--- config.mk ---
export PLATFORM = ihp-sg13g2
export DESIGN_NAME = c432_vector_sequencer
export DESIGN_NICKNAME = d
export VERILOG_FILES = /design/src/rtl/c432_seq_pkg.sv /design/src/rtl/c432_vec_store.sv /design/src/rtl/c432_vector_sequencer.sv
export SDC_FILE = /design/constraint.sdc
export NUM_CORES = 1
export LEC_CHECK = 0
export CAP_MARGIN = 30
export CORE_AREA = 20 20 226 332
export DETAILED_ROUTE_END_ITERATION = 8
export DIE_AREA = 0 0 246 352
export DONT_BUFFER_PORTS = 1
export PLACE_DENSITY = 0.75
export SLEW_MARGIN = 20
export SYNTH_ARGS = -nofsm -noshare
export SYNTH_HDL_FRONTEND = slang
export SYNTH_SLANG_ARGS = --single-unit
--- constraint.sdc ---
create_clock -name clk -period 1.7 [get_ports clk]
set_input_delay 0.255 -clock clk [delete_from_list [all_inputs] [get_ports clk]]
set_output_delay 0.255 -clock clk [all_outputs]
set_load 0.01 [all_outputs]
--- src/rtl/c432_seq_pkg.sv ---
// Shared types and field layout for the c432 vector sequencer.
package c432_seq_pkg;

    typedef enum logic [2:0] {
        IDLE    = 3'd0,
        APPLY   = 3'd1,
        SETTLE  = 3'd2,
        CAPTURE = 3'd3,
        DONE    = 3'd4
    } state_t;

    localparam int VEC_W   = 36;
    localparam int RSP_W   = 7;
    localparam int ENTRY_W = VEC_W + RSP_W;
    localparam int FLD_W   = 9;

    // Stimulus fields inside the 36-bit vector {E,A,B,C}
    localparam int E_LSB = 27;
    localparam int A_LSB = 18;
    localparam int B_LSB = 9;
    localparam int C_LSB = 0;

    // Response fields inside the 7-bit expected value {PA,PB,PC,Chan}
    localparam int PA_BIT   = 6;
    localparam int PB_BIT   = 5;
    localparam int PC_BIT   = 4;
    localparam int CHAN_LSB = 0;
    localparam int CHAN_W   = 4;

    // A store entry is {vec, exp}; the vector sits above the response
    localparam int VEC_LSB = RSP_W;

endpackage

--- src/rtl/c432_vec_store.sv ---
// Vector/expected-response register file: reset to zero, synchronous write,
// asynchronous read.
module c432_vec_store
    import c432_seq_pkg::*;
#(
    parameter  int DEPTH = 8,
    localparam int AW    = $clog2(DEPTH)
) (
    input  logic               clk,
    input  logic               rst_n,
    input  logic               we,
    input  logic [AW-1:0]      waddr,
    input  logic [ENTRY_W-1:0] wdata,
    input  logic [AW-1:0]      raddr,
    output logic [ENTRY_W-1:0] rdata
);

    logic [DEPTH-1:0][ENTRY_W-1:0] mem;

    // Entry array; one write port
    always_ff @(posedge clk or negedge rst_n) begin
        if (!rst_n) mem <= '0;
        else if (we) mem[waddr] <= wdata;
    end

    assign rdata = mem[raddr];

endmodule

--- src/rtl/c432_vector_sequencer.sv ---
// Drives the c432 core with a stored list of {E,A,B,C} vectors, holds each
// for a programmable settle time, samples the core response and counts
// mismatches. Also owns the core clock-mux select.
module c432_vector_sequencer
    import c432_seq_pkg::*;
#(
    parameter  int DEPTH    = 8,
    parameter  int SETTLE_W = 4,
    parameter  int ERR_W    = 8,
    localparam int AW       = $clog2(DEPTH)
) (
    input  logic                clk,
    input  logic                rst_n,
    input  logic                cfg_we,
    input  logic [AW-1:0]       cfg_addr,
    input  logic [VEC_W-1:0]    cfg_vec,
    input  logic [RSP_W-1:0]    cfg_exp,
    input  logic [AW:0]         num_vec,
    input  logic [SETTLE_W-1:0] settle,
    input  logic                loop_en,
    input  logic                fast_mode,
    input  logic                start,
    input  logic                stop,
    output logic [FLD_W-1:0]    E_out,
    output logic [FLD_W-1:0]    A_out,
    output logic [FLD_W-1:0]    B_out,
    output logic [FLD_W-1:0]    C_out,
    input  logic                PA_in,
    input  logic                PB_in,
    input  logic                PC_in,
    input  logic [CHAN_W-1:0]   Chan_in,
    output logic                select_out,
    output logic                busy,
    output logic                done,
    output logic [ERR_W-1:0]    err_cnt,
    output logic                err_valid,
    output logic [AW-1:0]       first_err_idx
);

    localparam logic [AW:0] DEPTH_V = (AW+1)'(DEPTH);

    state_t              state, state_nxt;
    logic [AW-1:0]       idx_q, rd_addr;
    logic [AW:0]         nv_q, nv_clamp;
    logic [SETTLE_W-1:0] settle_q, cnt_q;
    logic                loop_q, last, start_ok, mism;
    logic [RSP_W-1:0]    exp_q, rsp;
    logic [ENTRY_W-1:0]  rd_entry;
    logic [VEC_W-1:0]    rd_vec;

    assign nv_clamp = (num_vec > DEPTH_V) ? DEPTH_V : num_vec;
    assign last     = ({1'b0, idx_q} == nv_q - (AW+1)'(1));
    assign start_ok = start && (state == IDLE || state == DONE);
    assign rsp      = {PA_in, PB_in, PC_in, Chan_in};
    assign mism     = (rsp != exp_q);
    assign rd_vec   = rd_entry[VEC_LSB +: VEC_W];

    // Writes are locked out while a run is using the store
    c432_vec_store #(.DEPTH(DEPTH)) u_store (
        .clk   (clk),
        .rst_n (rst_n),
        .we    (cfg_we && !busy),
        .waddr (cfg_addr),
        .wdata ({cfg_vec, cfg_exp}),
        .raddr (rd_addr),
        .rdata (rd_entry)
    );

    // State register
    always_ff @(posedge clk or negedge rst_n) begin
        if (!rst_n) state <= IDLE;
        else        state <= state_nxt;
    end

    // Next state; the read address is the index of the vector about to be
    // loaded, so stimulus and its expected value enter APPLY together
    always_comb begin
        state_nxt = state;
        rd_addr   = idx_q;
        case (state)
            IDLE, DONE: begin
                rd_addr = '0;
                if (start) state_nxt = (nv_clamp == '0) ? DONE : APPLY;
            end
            APPLY:   state_nxt = stop ? DONE : SETTLE;
            SETTLE: begin
                if (stop)              state_nxt = DONE;
                else if (cnt_q == '0)  state_nxt = CAPTURE;
            end
            CAPTURE: begin
                rd_addr = last ? '0 : idx_q + AW'(1);
                if (stop || (last && !loop_q)) state_nxt = DONE;
                else                           state_nxt = APPLY;
            end
            default: state_nxt = IDLE;
        endcase
    end

    // Run configuration, stimulus, settle counter, error bookkeeping, flags
    always_ff @(posedge clk or negedge rst_n) begin
        if (!rst_n) begin
            nv_q          <= '0;
            settle_q      <= '0;
            loop_q        <= 1'b0;
            select_out    <= 1'b1;
            idx_q         <= '0;
            exp_q         <= '0;
            cnt_q         <= '0;
            E_out         <= '0;
            A_out         <= '0;
            B_out         <= '0;
            C_out         <= '0;
            err_cnt       <= '0;
            err_valid     <= 1'b0;
            first_err_idx <= '0;
            busy          <= 1'b0;
            done          <= 1'b0;
        end else begin
            if (start_ok) begin
                nv_q          <= nv_clamp;
                settle_q      <= settle;
                loop_q        <= loop_en;
                select_out    <= ~fast_mode;
                err_cnt       <= '0;
                err_valid     <= 1'b0;
                first_err_idx <= '0;
            end
            if (state_nxt == APPLY) begin
                idx_q <= rd_addr;
                exp_q <= rd_entry[RSP_W-1:0];
                E_out <= rd_vec[E_LSB +: FLD_W];
                A_out <= rd_vec[A_LSB +: FLD_W];
                B_out <= rd_vec[B_LSB +: FLD_W];
                C_out <= rd_vec[C_LSB +: FLD_W];
            end
            if (state == APPLY)       cnt_q <= settle_q;
            else if (state == SETTLE) cnt_q <= cnt_q - SETTLE_W'(1);
            if (state == CAPTURE && mism) begin
                if (err_cnt != '1) err_cnt <= err_cnt + ERR_W'(1);
                if (!err_valid) begin
                    err_valid     <= 1'b1;
                    first_err_idx <= idx_q;
                end
            end
            busy <= (state_nxt == APPLY) || (state_nxt == SETTLE) || (state_nxt == CAPTURE);
            done <= (state_nxt == DONE);
        end
    end

endmodule

* Yosys cells after proc, flatten, opt, wreduce, memory -nomap -nowiden
Cells that the tools add are included.
** Cells by class
- Shift-type cells :: 0
- Bitwise gates (word level) :: 1
- $lt $le $gt $ge :: 4
- Reduce and logical (&&, ||, !) cells :: 16
- $mul :: 0
- Eq/ne operators :: 11
- Add/sub/neg operators :: 4
- Div/mod/pow operators :: 0
- Mux-type cells :: 26
** Operators with widths (number)
- $bwmux W344 :: 1
- $bmux W43 S3 :: 1
- $demux W43 S3 :: 1
- $mux W43 :: 2
- $mux W3 :: 10
- $mux W8 :: 3
- $eq A3 B2 Y1 const B :: 4
- $mux W4 :: 3
- $pmux W3 S4 :: 1
- $add A8 B1 Y8 const B :: 1
- $logic_not A4 Y1 :: 2
- $lt A3 B4 Y1 const B :: 2
- $ne A8 B8 Y1 const B :: 1
- $sub A4 B1 Y4 const B :: 2
- $ne A7 B7 Y1 :: 1
- $eq A3 B1 Y1 const B :: 2
- $eq A3 B3 Y1 const B :: 2
- $pmux W3 S2 :: 1
- $logic_and A1 B1 Y1 :: 5
- $eq A3 B4 Y1 :: 1
- $gt A4 B4 Y1 const B :: 1
- $logic_or A1 B1 Y1 :: 4
- $add A3 B1 Y3 const B :: 1
- $ge A3 B1 Y1 const B :: 1
- other kinds (6) :: 9
** Storage, ports and cells
- Bits of input ports :: 68
- Output and inout port bits :: 51
- Logic and storage cells :: 87
- Bits in writable memories :: 0
- Memory bits (read-only) :: 0
- Memories :: 0
- Latch bits :: 0
- Bits in registers :: 421

* Logic depth before layout (Yosys ltp)
- Depth after elaboration :: 9
- Mapped depth :: 12
- Depth with buffers taken out :: 7

* By module
A second synthesis with hierarchy kept.
** Unflattened totals
- Cells, all modules :: 1238
- Area, all modules :: 35469.5 um2
** By module, submodules not included
- c432_vec_store :: area each 28974.2 um2, cells each 939, instances 1
- c432_vector_sequencer :: area each 6495.3 um2, cells each 299, instances 1

* Least setup slack after synthesis
No wires, ideal clock.
- Path kind :: reg2reg
- From :: reg nv_q[1]
- To :: reg A_out[0]
- Period minus slack after synthesis :: 1.449 ns
- Path slack :: 0.251 ns
- Cell stages (with the launch flop) :: 12
- Library setup time :: 0.125 ns
- Arrival :: 1.324 ns
- Cell sequence :: dfrbpq_1 > buf_8 > nor2_2 > mux2_1 > a21o_1 > a22oi_1 > buf_8 > buf_16 > buf_8 > mux4_1 > nand3_1 > nand3_1
** On the way
- Longest elaborated chain between the ends :: 7
** RTL lines
- from (decl) :: RTL line c432_vector_sequencer.sv:44 : logic [AW:0] nv_q, nv_clamp;
- from (signal assigned) :: RTL line c432_vector_sequencer.sv:120 : nv_q <= nv_clamp;
- $sub A4 B1 Y4 (*) :: RTL line c432_vector_sequencer.sv:52 : assign last = ({1'b0, idx_q} == nv_q - (AW+1)'(1));
- $eq A3 B4 Y1 (*) :: RTL line c432_vector_sequencer.sv:52
- parallel branches: the longest is 5 deep, another holds $bmux W43 S3
- to (signal assigned) :: RTL line c432_vector_sequencer.sv:132 : A_out <= rd_vec[A_LSB +: FLD_W];
- to (decl) :: RTL line c432_vector_sequencer.sv:25 : output logic [FLD_W-1:0] A_out,
Every way passes the cells marked *. The select of a mux whose other input is x is not followed.
A chain may end at the register's enable or synchronous reset.

* Final worst setup path
- From :: reg nv_q[1]
- To :: reg B_out[8]
** On the way
- Longest elaborated chain between the ends :: 7
** RTL lines
- $sub A4 B1 Y4 (*) :: RTL line c432_vector_sequencer.sv:52
- $eq A3 B4 Y1 (*) :: RTL line c432_vector_sequencer.sv:52
- parallel branches: the longest is 5 deep, another holds $bmux W43 S3
- to (signal assigned) :: RTL line c432_vector_sequencer.sv:133 : B_out <= rd_vec[B_LSB +: FLD_W];
- to (decl) :: RTL line c432_vector_sequencer.sv:26 : output logic [FLD_W-1:0] B_out,
Marks and branches as above.

==> metrics.md <==
| Metric | Value |
|---|---|
| VDD IR-drop max | 11.1 mV |
| Register bit total from synthesis | 420 |
| Largest net degree at the start of global routing | around 420 |
| Final setup skew | 6.92 ps |
| Initial antenna violation count | 0 |
| Post-Syn Instances | around 1.4k |
| Filler cell count | 2,808 |
| Final worst path period share | between 90% and 100% |
| HP Class | in -> reg |
| Req. time, crit path | roughly 1900 ps |
| Detail Placement HPWL | approximately 42,000 um |
| Core area | about 63,000 um2 |
| WP buf/inv | 2 |
| PwrDens | just over 900 nW/um2 |
| Area added between synthesis and finish | 8.19% |
| Layout cell share with drive strength beyond 1 | 12.1% |
| Non-Filler Instances | between 1k and 1.5k |
| Ports | roughly 120 |
| Nets | roughly 1.5k |
| Critical path capture point type | register |
| Clock Tree Buf Depth | 3 |
| Total Die Area | between 80,000 and 90,000 um2 |
| Starting density of the core | about 56% |
| Die Y | 352 um |
| Leakage power | 1870 nW |
| GPL Wtd Cong | around 0.53 |
| Synthesized area | around 35,000 um2 |
| Final number of setup-violating endpoints | 0 |
| Vias per cell | 7.59 |
| Slowest cell on crit path | dfrbpq_2 |
| TritonCTS clock tree | built |
| Register Area | approximately 21,000 um2 |
| Total number of H-tree levels | 3 |
| CP peak stage delay | roughly 210 ps |
| Post-synthesis net count | about 1.4k |
| First-pass GRT wire length | about 91,000 um |
| Worst Tran Pin Value | between 1000 and 1500 ps |
| Clock slew seen by the registers of the worst setup and hold paths | roughly 20 ps |
| WL final | around 60,000 um |
| Placed cells | 1,367 |
| # Taps | 0 |
| Highest Clock Rate | 0.612 GHz |
| Yosys warns | 1 |
| Number of global-route vias before repair | 11.8k |
| CP cell instances | xor2_1 > mux2_1 > or2_1 > o21ai_1 > buf_8 > buf_1 > mux4_1 > nand3_1 > nand3_1 |
| Routed WL per cell | 41.7 um |
| Most common cell after layout, fill and taps aside | dfrbpq_1 |
| Top delay family on crit path | multiplexers |
| DIE WIDTH | between 200 and 250 um |
| CP dominant cell by count | nand3_1 |
| Area of the multi-input gates | about 13,000 um2 |
| Crit-path max FO | 8 |
| Max-fanout violation count | 0 |
| Startpoint types | register |
| IO Port Bufs | 0 |
| Setup TNS | 0 ps |
| TritonCTS buffer count | between 60 and 70 |
| Vias | ~11k |
| Signal arrival time at the worst endpoint | between 1500 and 2000 ps |
| Hold Fails Final Rpt | 0 |
| Worst rel slew slack | 58.2% |
| Num rows | between 80 and 90 |
| Drc violations | 0 |
| Post-CTS Hold Buffers | 0 |
| Ant diodes | 0 |
| Syn avg cell area | between 20 and 30 um2 |
| Overall Global Routing Usage | a little under a tenth |
| Status | complete, no violations |
| Drt pass-1 iters | 4 |
| Initial DRC Count | between 600 and 700 |
| Period minus WS final | 1630 ps |
| Fin. max-slew vios | 0 |
| Clock Root Buffer | buf_16 |
| Synth cell types | 32 |
| Ys flop type | dfrbpq_1 |
| Most frequent cells in the layout | dfrbpq_1, mux2_1, nand3_1 |
| Max-cap viol count | 0 |
| Total grt overflow | 0 |
| Clock Sinks | 420 |
| Setup CP Type | reg -> reg |
| Sequential-to-total area share from yosys stat | between 50% and 60% |
| Post-detailed-route count of antenna-violating nets | 0 |
| Worst-Skew Late Latency | just under 300 ps |
## timing repair
item,CTS,global route
setup buffers,0,2
endpoints found under the setup margin,0,36
gates resized for setup,0,11
## per-layer routing
| metal | vias to the layer above | wire [um] | GRT usage (%) |
|---|---|---|---|
| Metal2 | 5269 | 31800 | 22.9 |
| Metal4 | 2 | 937 | 0.0762 |
| Metal5 | - | 2 | 0 |
| Metal3 | 152 | 27100 | 14.5 |
| Metal1 | 5463 | - | - |
## worst register-to-register path: stages, from the launching register on
cell and delay [ps]:
dfrbpq_2 210, xor2_1 150, mux2_1 200, or2_1 110, o21ai_1 190, buf_8 150
buf_1 190, mux4_1 200, nand3_1 60, nand3_1 60
## flip-flops by register name, indices dropped and copies added, names as in the netlist
signal and flops:
u_store.mem 344, A_out 9, B_out 9, C_out 9, E_out 9, err_cnt 8, exp_q 7, cnt_q 4
nv_q 4, settle_q 4, first_err_idx 3, idx_q 3, state 2, busy 1, done 1, err_valid 1
loop_q 1, select_out 1
## stage by stage
step / util (%) / instance area (um2) / setup slack [ps] / power, mW / hold slack [ps]
2_1_floorplan: - / 35200 / 251 / 25.0 / 297
3_3_place_gp: 55.8 / 35100 / 62.0 / 26.2 / 308
3_5_place_dp: 55.8 / 35100 / 9.88 / 26.4 / 309
4_1_cts: 60.5 / 38100 / 10.7 / 34.8 / 8.04
5_1_grt: 60.6 / 38100 / -38.4 / 36.0 / 7.39
6_report: 60.6 / 38100 / 65.1 / 34.8 / 41.7
## power breakdown
part           internal [mW]  switching, mW  total (mW)
clock network           5.56           2.84        8.40
registers               19.2           1.70        20.9
logic                   3.61           1.88        5.49
total                   28.3           6.43        34.8
## kinds of logic (layout without fill, tap and decap cells)
| logic type | after synthesis | count (layout) | share of synthesized area [%] |
|---|---|---|---|
| multiplexers | 442 | 442 | 27.7 |
| flip-flops | 420 | 420 | 58.4 |
| AND/OR/NAND/NOR | 274 | 274 | 6.78 |
| buffers and inverters | 163 | 242 | 5.37 |
| AO/OA/AOI/OAI | 46 | 46 | 1.31 |
| XOR/XNOR | 11 | 11 | 0.453 |
## cell type report
| type | instances | share of cell area (%) |
|---|---|---|
| clock buffer | 65 | 7.74 |
| clock inverter | 1 | 0.0286 |
| inverter | 9 | 0.129 |
| multi-input combinational | 773 | 33.5 |
| sequential | 420 | 54.0 |
| timing repair buffer | 167 | 4.63 |
## path summary, 6_finish.rpt
check	startpoint	endpoint	slack (ps)	depth (start not counted)
setup / recovery	nv_q[1]	B_out[8]	70	9
hold / removal	stop	state[1]	40	1
setup reg to reg	nv_q[1]	B_out[8]	70	9
hold reg to reg	u_store.mem[229]	u_store.mem[229]	310	1
max in group asynchronous	rst_n	u_store.mem[222]	830	0
min in group asynchronous	rst_n	u_store.mem[277]	150	0
## cell usage after synthesis (3+ instances only)
library cell / n / area share (%)
or2_1: 5 / 0.13
xor2_1: 8 / 0.33
a21o_1: 5 / 0.18
nand3_1: 137 / 3.5
buf_1: 71 / 1.5
buf_4: 8 / 0.33
inv_1: 9 / 0.14
nor2b_1: 6 / 0.15
a21oi_1: 9 / 0.23
xnor2_1: 3 / 0.12
o21ai_1: 26 / 0.67
buf_16: 5 / 0.64
dfrbpq_1: 420 / 58
buf_2: 46 / 1.2
nor2_1: 20 / 0.41
nand2b_1: 13 / 0.33
mux2_1: 356 / 18
mux4_1: 86 / 9.3
nor4_1: 4 / 0.12
nor3_1: 7 / 0.18
buf_8: 24 / 1.6
nand3b_1: 5 / 0.18
or3_1: 4 / 0.14
nor2_2: 3 / 0.093
nand2_1: 65 / 1.3
No activity file was read; power rests on OpenSTA's default activity.
